`config.mk`:
```
export PLATFORM = asap7
export DESIGN_NAME = serial_comparator
export DESIGN_NICKNAME = d
export VERILOG_FILES = /design/src/rtl/serial_comparator.sv
export SDC_FILE = /design/constraint.sdc
export NUM_CORES = 1
export LEC_CHECK = 0
export ABC_AREA = 1
export BUFFER_PORTS_ARGS = -buffer_cell BUFx4_ASAP7_75t_R
export CORE_MARGIN = 1
export CORE_UTILIZATION = 35
export CORNER = WC
export CTS_BUF_LIST = BUFx16f_ASAP7_75t_R
export DETAILED_ROUTE_END_ITERATION = 10
export SETUP_SLACK_MARGIN = 20.0
export SYNTH_ARGS = -nofsm -noshare
export SYNTH_HDL_FRONTEND = slang
export SYNTH_SLANG_ARGS = --single-unit
```
`constraint.sdc`:
```
# times in ps, capacitances in fF
create_clock -name clk -period 1300 [get_ports clk]
set_input_delay 260 -clock clk [delete_from_list [all_inputs] [get_ports clk]]
set_output_delay 260 -clock clk [all_outputs]
set_load 5 [all_outputs]
```
`src/rtl/serial_comparator.sv`:
```
// Bit-serial magnitude comparator: walks operands MSB first, one bit per clock,
// reporting less/greater/equal and how many bit positions were examined.

module serial_comparator_bitcmp (
  input  logic i_a,
  input  logic i_b,
  input  logic i_inv,
  output logic o_lt,
  output logic o_gt
);
  logic w_a_only;
  logic w_b_only;

  assign w_a_only = i_a & ~i_b;
  assign w_b_only = ~i_a & i_b;

  // Sign bit of a two's-complement operand carries negative weight, so its sense flips.
  assign o_lt = i_inv ? w_a_only : w_b_only;
  assign o_gt = i_inv ? w_b_only : w_a_only;
endmodule

module serial_comparator #(
  parameter int W          = 8,
  parameter bit EARLY_EXIT = 1'b1
) (
  input  logic                   clk,
  input  logic                   rst,
  input  logic                   start,
  input  logic [W-1:0]           a,
  input  logic [W-1:0]           b,
  input  logic                   is_signed,
  output logic                   busy,
  output logic                   done,
  output logic                   L,
  output logic                   G,
  output logic                   E,
  output logic [$clog2(W+1)-1:0] nbits
);
  localparam int IW = $clog2(W);
  localparam int NW = $clog2(W+1);

  typedef enum logic {ST_IDLE, ST_RUN} state_t;

  state_t          r_state;
  state_t          w_state_nx;
  logic [W-1:0]    r_a;
  logic [W-1:0]    r_b;
  logic            r_sgn;
  logic [IW-1:0]   r_idx;
  logic            r_lt;
  logic            r_gt;
  logic            r_done;
  logic            r_L;
  logic            r_G;
  logic            r_E;
  logic [NW-1:0]   r_nbits;

  logic            w_accept;
  logic            w_finish;
  logic            w_inv;
  logic            w_lt;
  logic            w_gt;
  logic            w_new;
  logic            w_last;
  logic            w_lt_fin;
  logic            w_gt_fin;
  logic [NW-1:0]   w_nbits;

  assign w_inv  = r_sgn & (r_idx == IW'(W-1));
  assign w_last = (r_idx == '0);

  serial_comparator_bitcmp u_bitcmp (
    .i_a  (r_a[r_idx]),
    .i_b  (r_b[r_idx]),
    .i_inv(w_inv),
    .o_lt (w_lt),
    .o_gt (w_gt)
  );

  // Only the first differing bit counts; once decided, later bits are ignored.
  assign w_new    = (w_lt | w_gt) & ~(r_lt | r_gt);
  assign w_lt_fin = r_lt | (w_new & w_lt);
  assign w_gt_fin = r_gt | (w_new & w_gt);
  assign w_nbits  = EARLY_EXIT ? (NW'(W) - NW'(r_idx)) : NW'(W);

  always_ff @(posedge clk) begin
    if (rst) r_state <= ST_IDLE;
    else     r_state <= w_state_nx;
  end

  always_comb begin
    w_state_nx = r_state;
    w_accept   = 1'b0;
    w_finish   = 1'b0;
    case (r_state)
      ST_IDLE: begin
        if (start) begin
          w_accept   = 1'b1;
          w_state_nx = ST_RUN;
        end
      end
      ST_RUN: begin
        if (w_last || (EARLY_EXIT && w_new)) begin
          w_finish   = 1'b1;
          w_state_nx = ST_IDLE;
        end
      end
      default: w_state_nx = ST_IDLE;
    endcase
  end

  always_ff @(posedge clk) begin
    if (rst) begin
      r_a     <= '0;
      r_b     <= '0;
      r_sgn   <= 1'b0;
      r_idx   <= '0;
      r_lt    <= 1'b0;
      r_gt    <= 1'b0;
      r_done  <= 1'b0;
      r_L     <= 1'b0;
      r_G     <= 1'b0;
      r_E     <= 1'b0;
      r_nbits <= '0;
    end else begin
      r_done <= w_finish;
      if (w_accept) begin
        r_a   <= a;
        r_b   <= b;
        r_sgn <= is_signed;
        r_idx <= IW'(W-1);
        r_lt  <= 1'b0;
        r_gt  <= 1'b0;
        r_L   <= 1'b0;
        r_G   <= 1'b0;
        r_E   <= 1'b0;
      end else if (r_state == ST_RUN) begin
        r_lt  <= w_lt_fin;
        r_gt  <= w_gt_fin;
        r_idx <= r_idx - IW'(1);
        // Published results stay frozen until the next accepted start.
        if (w_finish) begin
          r_L     <= w_lt_fin;
          r_G     <= w_gt_fin;
          r_E     <= ~(w_lt_fin | w_gt_fin);
          r_nbits <= w_nbits;
        end
      end
    end
  end

  assign busy  = (r_state == ST_RUN);
  assign done  = r_done;
  assign L     = r_L;
  assign G     = r_G;
  assign E     = r_E;
  assign nbits = r_nbits;
endmodule

```
==> results of run 1 <==
final cells by class:
cell class / count / area (um2) / share of cell area [%]
multi-input cells: 121 / 12.9 / 43.5
well taps: 62 / 1.81 / 6.12
clock buffers: 5 / 1.60 / 5.43
inverters: 23 / 1.12 / 3.80
clock inverters: 3 / 0.190 / 0.641
flip-flops and latches: 31 / 9.04 / 30.6
repair buffers: 29 / 2.93 / 9.92
worst max path at each step:
| stage | start | depth (start not counted) | end | slack, ps |
|---|---|---|---|---|
| floorplan | start | 6 | r_a[1] | 800 |
| finish | busy | 2 | busy | 718 |
| detailed placement | start | 5 | r_b[3] | 738 |
| global route | busy | 2 | busy | 704 |
| global placement | start | 5 | r_b[3] | 743 |
| CTS | busy | 2 | busy | 714 |
cells by family after synthesis:
logic type | share of synthesized area (%)
buffers and inverters | 13.9
AND/OR/NAND/NOR | 20.8
XOR/XNOR | 0.631
flip-flops | 35.6
AO/OA/AOI/OAI | 29.1
through the flow:
step | area (um2) | power, mW | setup WS, ps
4_1_cts | 29.6 | 0.0812 | 714
6_report | 29.6 | 0.0806 | 718
2_1_floorplan | 25.4 | 0.0484 | 800
5_1_grt | 29.6 | 0.0831 | 704
3_3_place_gp | 27.8 | 0.0501 | 743
3_5_place_dp | 27.8 | 0.0501 | 738
synthesized netlist by cell type, types with 3 or more instances:
cell type and instances:
OAI21x1 9, INVx1 20, AND2x2 5, OA21x2 8, AOI21x1 22, AO21x1 3, BUFx2 24, NAND2x1 29
DFFHQNx1 31, NOR2x1 15, OA211x2 16
flip-flops by register name (all words and copies together) (netlist names):
signal	flops
nbits	4
G	1
r_gt	1
r_sgn	1
r_idx	3
L	1
done	1
E	1
r_b	8
busy	1
r_a	8
r_lt	1
worst max-delay path, stage by stage (launching register included):
cell and delay (ps):
DFFHQNx1 130, INVx1 67, BUFx4 70
layer usage:
layer	vias up	wire length (um)
M4	21	25
M7	-	0
M3	52	178
M1	662	-
M5	0	21
M2	828	167
M6	0	0
report_power, final:
part           leakage (nW)  switching, mW  total, mW  internal, mW
Combinational           220         0.0119     0.0213       0.00909
Clock                  37.8        0.00990     0.0312        0.0212
Sequential             85.6        0.00231     0.0282        0.0258
Total                   344         0.0242     0.0806        0.0561
==> qor.yml, run 1 <==
criticalPathCategory: "register to primary output"
cts.hold.buffers_added: 0
busiest_layer: "M2"
layout_min_cycle_time_ps: 582
synthArstFlopShare_pct: 0
drtAntennaViolNets: 0
clock_latency_ps: 54
reg2reg_from: "r_idx[0]"
layout.nets: 231
grt_pass1_vias: 1531
setup_tns_ps: 0
dr.pass1.iters: 2
synth_cells: 202
cap_violations: 0
instances_no_fill: 274
wl_per_cell_um: 1.43
initial_core_util_pct: 35.8
core_um2: 71.0
start_kind: "register"
hpwl_um: 293
holdPathStages: 1
syn_nets: 222
synth.distinct_cells: 25
fill_cells: 374
clkSlewWorstSetupHoldPaths_ps: 14
finalCritPeriodShare_pct: 44.8
arrival_ps: 322
hold_viol_final: 0
drc: 0
gr-total-overflow: 0
syn-cell-area_um2: 25.4
syn_to_final_growth_pct: 16.2
placed_cells: 266
gp_congestion: 0.502
holdWs_ps: 75.7
fmax_mhz: 1720
cts_tree: "built"
routed_via_density: 5.70
grt_max_degree: 33
final_common_cell: "DFFHQNx1"
grtUsageTotal_pct: 4.82
grt.m3_usage_pct: 8.70
wl_um: 393
status: "finished clean"
io_pins: 29
postCtsSetupRepairBufs: 0
synth_top_cell_by_area: "DFFHQNx1"
cts_made_buffers: 5
tightest_slew_ps: 219
cts_resized: 0
synth_seq_area_share_pct: 35.6
layout-drive-gt1-share_pct: 35.4
clk_path_buf_depth: 2
htreeDepth: 2
synth-seq-cells: 31
grt_pass1_wl_um: 675
grt_util_m2_pct: 10.2
final_util_pct: 41.6
setup_viol: 0
dr_total_vias: 1563
clkSinkCount: 31
dieArea_um2: 111
skew_ps: 2.66
final_cell_mix: "DFFHQNx1 (31), NAND2x1 (29), BUFx4 (28)"
die_y_um: 10.5
postSynthAreaPerCell_um2: 0.126
drtIter0Drc: 35
diodes: 0
rsz0062_at_grt: "false"
p_per_area_nw_per_um2: 2730
rows: 31
end_kind: "primary output"
rr_worst_depth: 11
rrSetupSlack_ps: 773
hold_end: "nbits[2]"
worst_r2r_endpoint: "nbits[3]"
port_buffers: 28
ys.flop_type: "DFFHQNx1"
ys_top_cells_by_area: "DFFHQNx1 (36%), AOI21x1 (10%), NAND2x1 (10%)"
peakVddDrop_mv: 1.00
hold_class: "register to register"
ctsRootBufferMaster: "BUFx16f"
yosysTopAreaCellShare_pct: 35.6
use_m4_pct: 2.35
relSlewSlack_pct: 31.4
yosys_warnings: 1
min_from: "nbits[2]"
critPathMaxFanout: 9
required_ps: 1040
slew_violations: 0
die_w_um: 10.5
p_leak_nw: 344
(Power assumes the default switching activity.)
==> inputs of run 2 (changes only) <==
clock period = 556 ps   (was 1300 ps; I/O delays follow)
==> qor.yml, run 2 (synthesis results as in run 1) <==
status: "finished clean"
p_leak_nw: 347
wl_per_cell_um: 1.43
critical-path-max-stage-delay_ps: 133
grt_max_degree: 23
slew_violations: 0
fin_total_pwr_mw: 0.187
drtAntennaViolNets: 0
layout-drive-gt1-share_pct: 35.5
initial_core_util_pct: 35.8
criticalPathCategory: "register to register"
relSlewSlack_pct: 33.2
p_per_area_nw_per_um2: 6290
p_int_mw: 0.131
rows: 31
worstPathBufferInverterCount: 1
cts_resized: 0
wl_um: 396
layout_min_cycle_time_ps: 495
drc: 0
port_buffers: 28
cap_violations: 0
crit_family: "compound AO/OA/AOI/OAI gates"
skew_ps: 2.68
die_y_um: 10.5
clock_latency_ps: 55
final_cell_mix: "DFFHQNx1 (31), NAND2x1 (29), BUFx4 (28)"
cts_tree: "built"
ctsRootBufferMaster: "BUFx16f"
postCtsSetupRepairBufs: 0
clkPwrFrac_pct: 38.1
end_kind: "register"
pwr-share-seq_pct: 34.7
gr-total-overflow: 0
tightest_slew_ps: 214
dieArea_um2: 111
grtUsageTotal_pct: 4.90
final_common_cell: "DFFHQNx1"
path_cells: "INVx3, AOI21x1, NAND2x1, AOI21x1, NOR2x1, NOR2x1, OAI21x1, AOI21x1, OA21x2, NOR2x2"
p_sw_share_pct: 29.7
io_pins: 29
hold_viol_final: 0
htreeDepth: 2
core_um2: 71.0
layout.nets: 234
clkSinkCount: 31
arrival_ps: 541
routed_via_density: 5.54
clkSlewWorstSetupHoldPaths_ps: 14
dr_total_vias: 1529
path_common_cell: "AOI21x1"
grt_pass1_wl_um: 677
required_ps: 603
dr.pass1.iters: 2
setup_viol: 0
drtIter0Drc: 23
cts_made_buffers: 5
hpwl_um: 306
rsz0062_at_grt: "false"
p_comb_share_pct: 27.2
critPathMaxFanout: 10
p_sw_mw: 0.0556
final_area_um2: 29.8
cts.hold.buffers_added: 0
slowest_stage: "DFFHQNx1"
syn_to_final_growth_pct: 17.0
placedInstanceArea_um2: 28.0
die_w_um: 10.5
start_kind: "register"
gp_congestion: 0.520
grt_pass1_vias: 1533
clk_path_buf_depth: 2
peakVddDrop_mv: 1.54
setup_tns_ps: 0
hold_class: "register to register"
fmax_mhz: 2020
diodes: 0
finalCritPeriodShare_pct: 88.9
[run 2: cell type report]
class / instances / area [um2]
sequential: 31 / 9.04
timing repair buffer: 32 / 3.21
clock buffer: 5 / 1.60
clock inverter: 2 / 0.117
inverter: 23 / 1.12
multi-input combinational: 121 / 12.9
fill: 360 / 41.2
tap: 62 / 1.81
[run 2: layer usage]
metal,vias to the layer above,global-route usage [%],part of all wire (%),routed length (um)
M1,667,-,-,-
M2,800,11.0,44,175
M3,41,8.59,45,178
M4,21,2.20,5.3,21
M5,0,2.41,5.1,20
M6,0,0,0,0
M7,-,0,0,0
[run 2: power by group through the flow]
stage                     sequential, mW  clock [mW]  combinational, mW
after global routing              0.0654      0.0741             0.0539
after global placement            0.0662           0             0.0511
after CTS                         0.0650      0.0725             0.0513
final                             0.0649      0.0714             0.0508
after detailed placement          0.0661           0             0.0512
after floorplan                   0.0645           0             0.0482
[run 2: worst reg2reg max path, stage delays in order (launching register included)]
cell and delay [ps]:
DFFHQNx1 133, INVx3 42, AOI21x1 37, NAND2x1 21, AOI21x1 22, NOR2x1 33
NOR2x1 25, OAI21x1 24, AOI21x1 70, OA21x2 65, NOR2x2 15
[run 2: per-stage QoR]
step,hold WS (ps),cells,setup WS (ps),utilization [%]
floorplan,74.0,202,113,-
global placement,76.3,269,63.6,39.5
detailed placement,76.3,269,57.1,39.5
CTS,76.6,276,57.2,41.9
global route,79.5,276,33.3,41.9
finish,75.8,276,61.4,41.9
[run 2: path summary, 6_finish.rpt]
kind,start,end,slack [ps],cells past startpoint
worst min register to register,nbits[2],nbits[2],76,1
worst min-delay path,nbits[2],nbits[2],76,1
worst max-delay path,r_idx[1],nbits[3],61,10
worst max register to register,r_idx[1],nbits[3],61,10
==> inputs of run 3 (changes only) <==
MAX_ROUTING_LAYER = M5   (was default)
==> qor.yml, run 3 (synthesis results as in run 1) <==
clock_latency_ps: 54
final_common_cell: "DFFHQNx1"
grtUsageTotal_pct: 6.11
gp_congestion: 0.517
cts_resized: 0
initial_core_util_pct: 35.8
path_common_cell: "AOI21x1"
cap_violations: 0
holdWs_ps: 76.1
grt_pass1_vias: 1499
htreeDepth: 2
wl_m2_um: 168
gr-total-overflow: 0
end_kind: "register"
rrSetupSlack_ps: 59
tightest_slew_ps: 209
clk_path_buf_depth: 2
cts.hold.buffers_added: 0
setup_viol: 0
route.m3.wl_um: 180
finalCritPeriodShare_pct: 89.4
ctsRootBufferMaster: "BUFx16f"
dr_total_vias: 1555
wl_per_cell_um: 1.42
relSlewSlack_pct: 34.6
postCtsSetupRepairBufs: 0
drtIter0Drc: 33
rows: 31
drtAntennaViolNets: 0
die_w_um: 10.5
p_per_area_nw_per_um2: 6280
hold_class: "register to register"
diodes: 0
grt_max_degree: 23
clkSlewWorstSetupHoldPaths_ps: 14
criticalPathCategory: "register to register"
setup_tns_ps: 0
core_um2: 71.0
hpwl_um: 302
dieArea_um2: 111
path_cells: "INVx3, AOI21x1, NAND2x1, AOI21x1, NOR2x1, NOR2x1, OAI21x1, AOI21x1, OA21x2, NOR2x2"
cts_tree: "built"
peakVddDrop_mv: 1.68
fmax_mhz: 2010
routed_via_density: 5.63
syn_to_final_growth_pct: 16.9
io_pins: 29
critPathMaxFanout: 10
final_cell_mix: "DFFHQNx1 (31), NAND2x1 (29), BUFx4 (28)"
layout_min_cycle_time_ps: 497
required_ps: 602
slew_violations: 0
critical-path-max-stage-delay_ps: 132
crit_family: "compound AO/OA/AOI/OAI gates"
arrival_ps: 543
fill_cells: 360
grt_pass1_wl_um: 656
hold_viol_final: 0
skew_ps: 2.68
slowest_stage: "DFFHQNx1"
dr_wl_m4_um: 24
start_kind: "register"
die_y_um: 10.5
fin_total_pwr_mw: 0.187
worstPathBufferInverterCount: 1
port_buffers: 28
layout-drive-gt1-share_pct: 36.0
layout.nets: 234
status: "finished clean"
cts_made_buffers: 5
drc: 0
p_leak_nw: 346
wl_um: 393
clkSinkCount: 31
dr.pass1.iters: 2
rsz0062_at_grt: "false"
run 3: cell types whose count changed in the layout (fill, tap and decap cells not counted):
cell	before	now
INVx1	20	19
BUFx3	1	2
INVx3	2	1
BUFx5	1	0
INVx2	2	4
run 3: worst paths after layout:
path / depth (start not counted) / endpoint / startpoint
setup / recovery: 10 / nbits[3] / r_idx[1]
setup reg to reg: 10 / nbits[3] / r_idx[1]
hold / removal: 1 / nbits[2] / nbits[2]
hold reg to reg: 1 / nbits[2] / nbits[2]
run 3: final cells by class:
cell class / count / area (um2) / area share, %
Clock buffer: 5 / 1.60 / 5.39
Clock inverter: 2 / 0.117 / 0.392
Inverter: 23 / 1.12 / 3.78
Multi-Input combinational cell: 121 / 12.9 / 43.3
Sequential cell: 31 / 9.04 / 30.4
Tap cell: 62 / 1.81 / 6.08
Timing Repair Buffer: 32 / 3.18 / 10.7
run 3: metrics by stage:
stage	instance area, um2	instances	setup WS, ps	util (%)
2_1_floorplan	25.4	202	113	-
3_3_place_gp	28.0	269	63.6	39.5
3_5_place_dp	28.0	269	59.6	39.5
4_1_cts	29.7	276	56.8	41.9
5_1_grt	29.7	276	36.3	41.9
6_report	29.7	276	59.1	41.9
run 3: where the power goes:
| group | switching [mW] | total (mW) | internal [mW] | leakage [nW] |
|---|---|---|---|---|
| Combinational | 0.0290 | 0.0508 | 0.0215 | 224 |
| Sequential | 0.00449 | 0.0649 | 0.0604 | 85.6 |
| Clock | 0.0219 | 0.0709 | 0.0490 | 36.8 |
| Total | 0.0554 | 0.187 | 0.131 | 346 |
run 3: layer usage:
| metal | global-route usage (%) | up-vias | part of all wire, % |
|---|---|---|---|
| M7 | - | - | 0 |
| M6 | - | 0 | 0 |
| M5 | 2.41 | 0 | 5.1 |
| M4 | 1.84 | 22 | 6.1 |
| M3 | 8.65 | 59 | 46 |
| M2 | 10.2 | 807 | 43 |
| M1 | - | 667 | - |
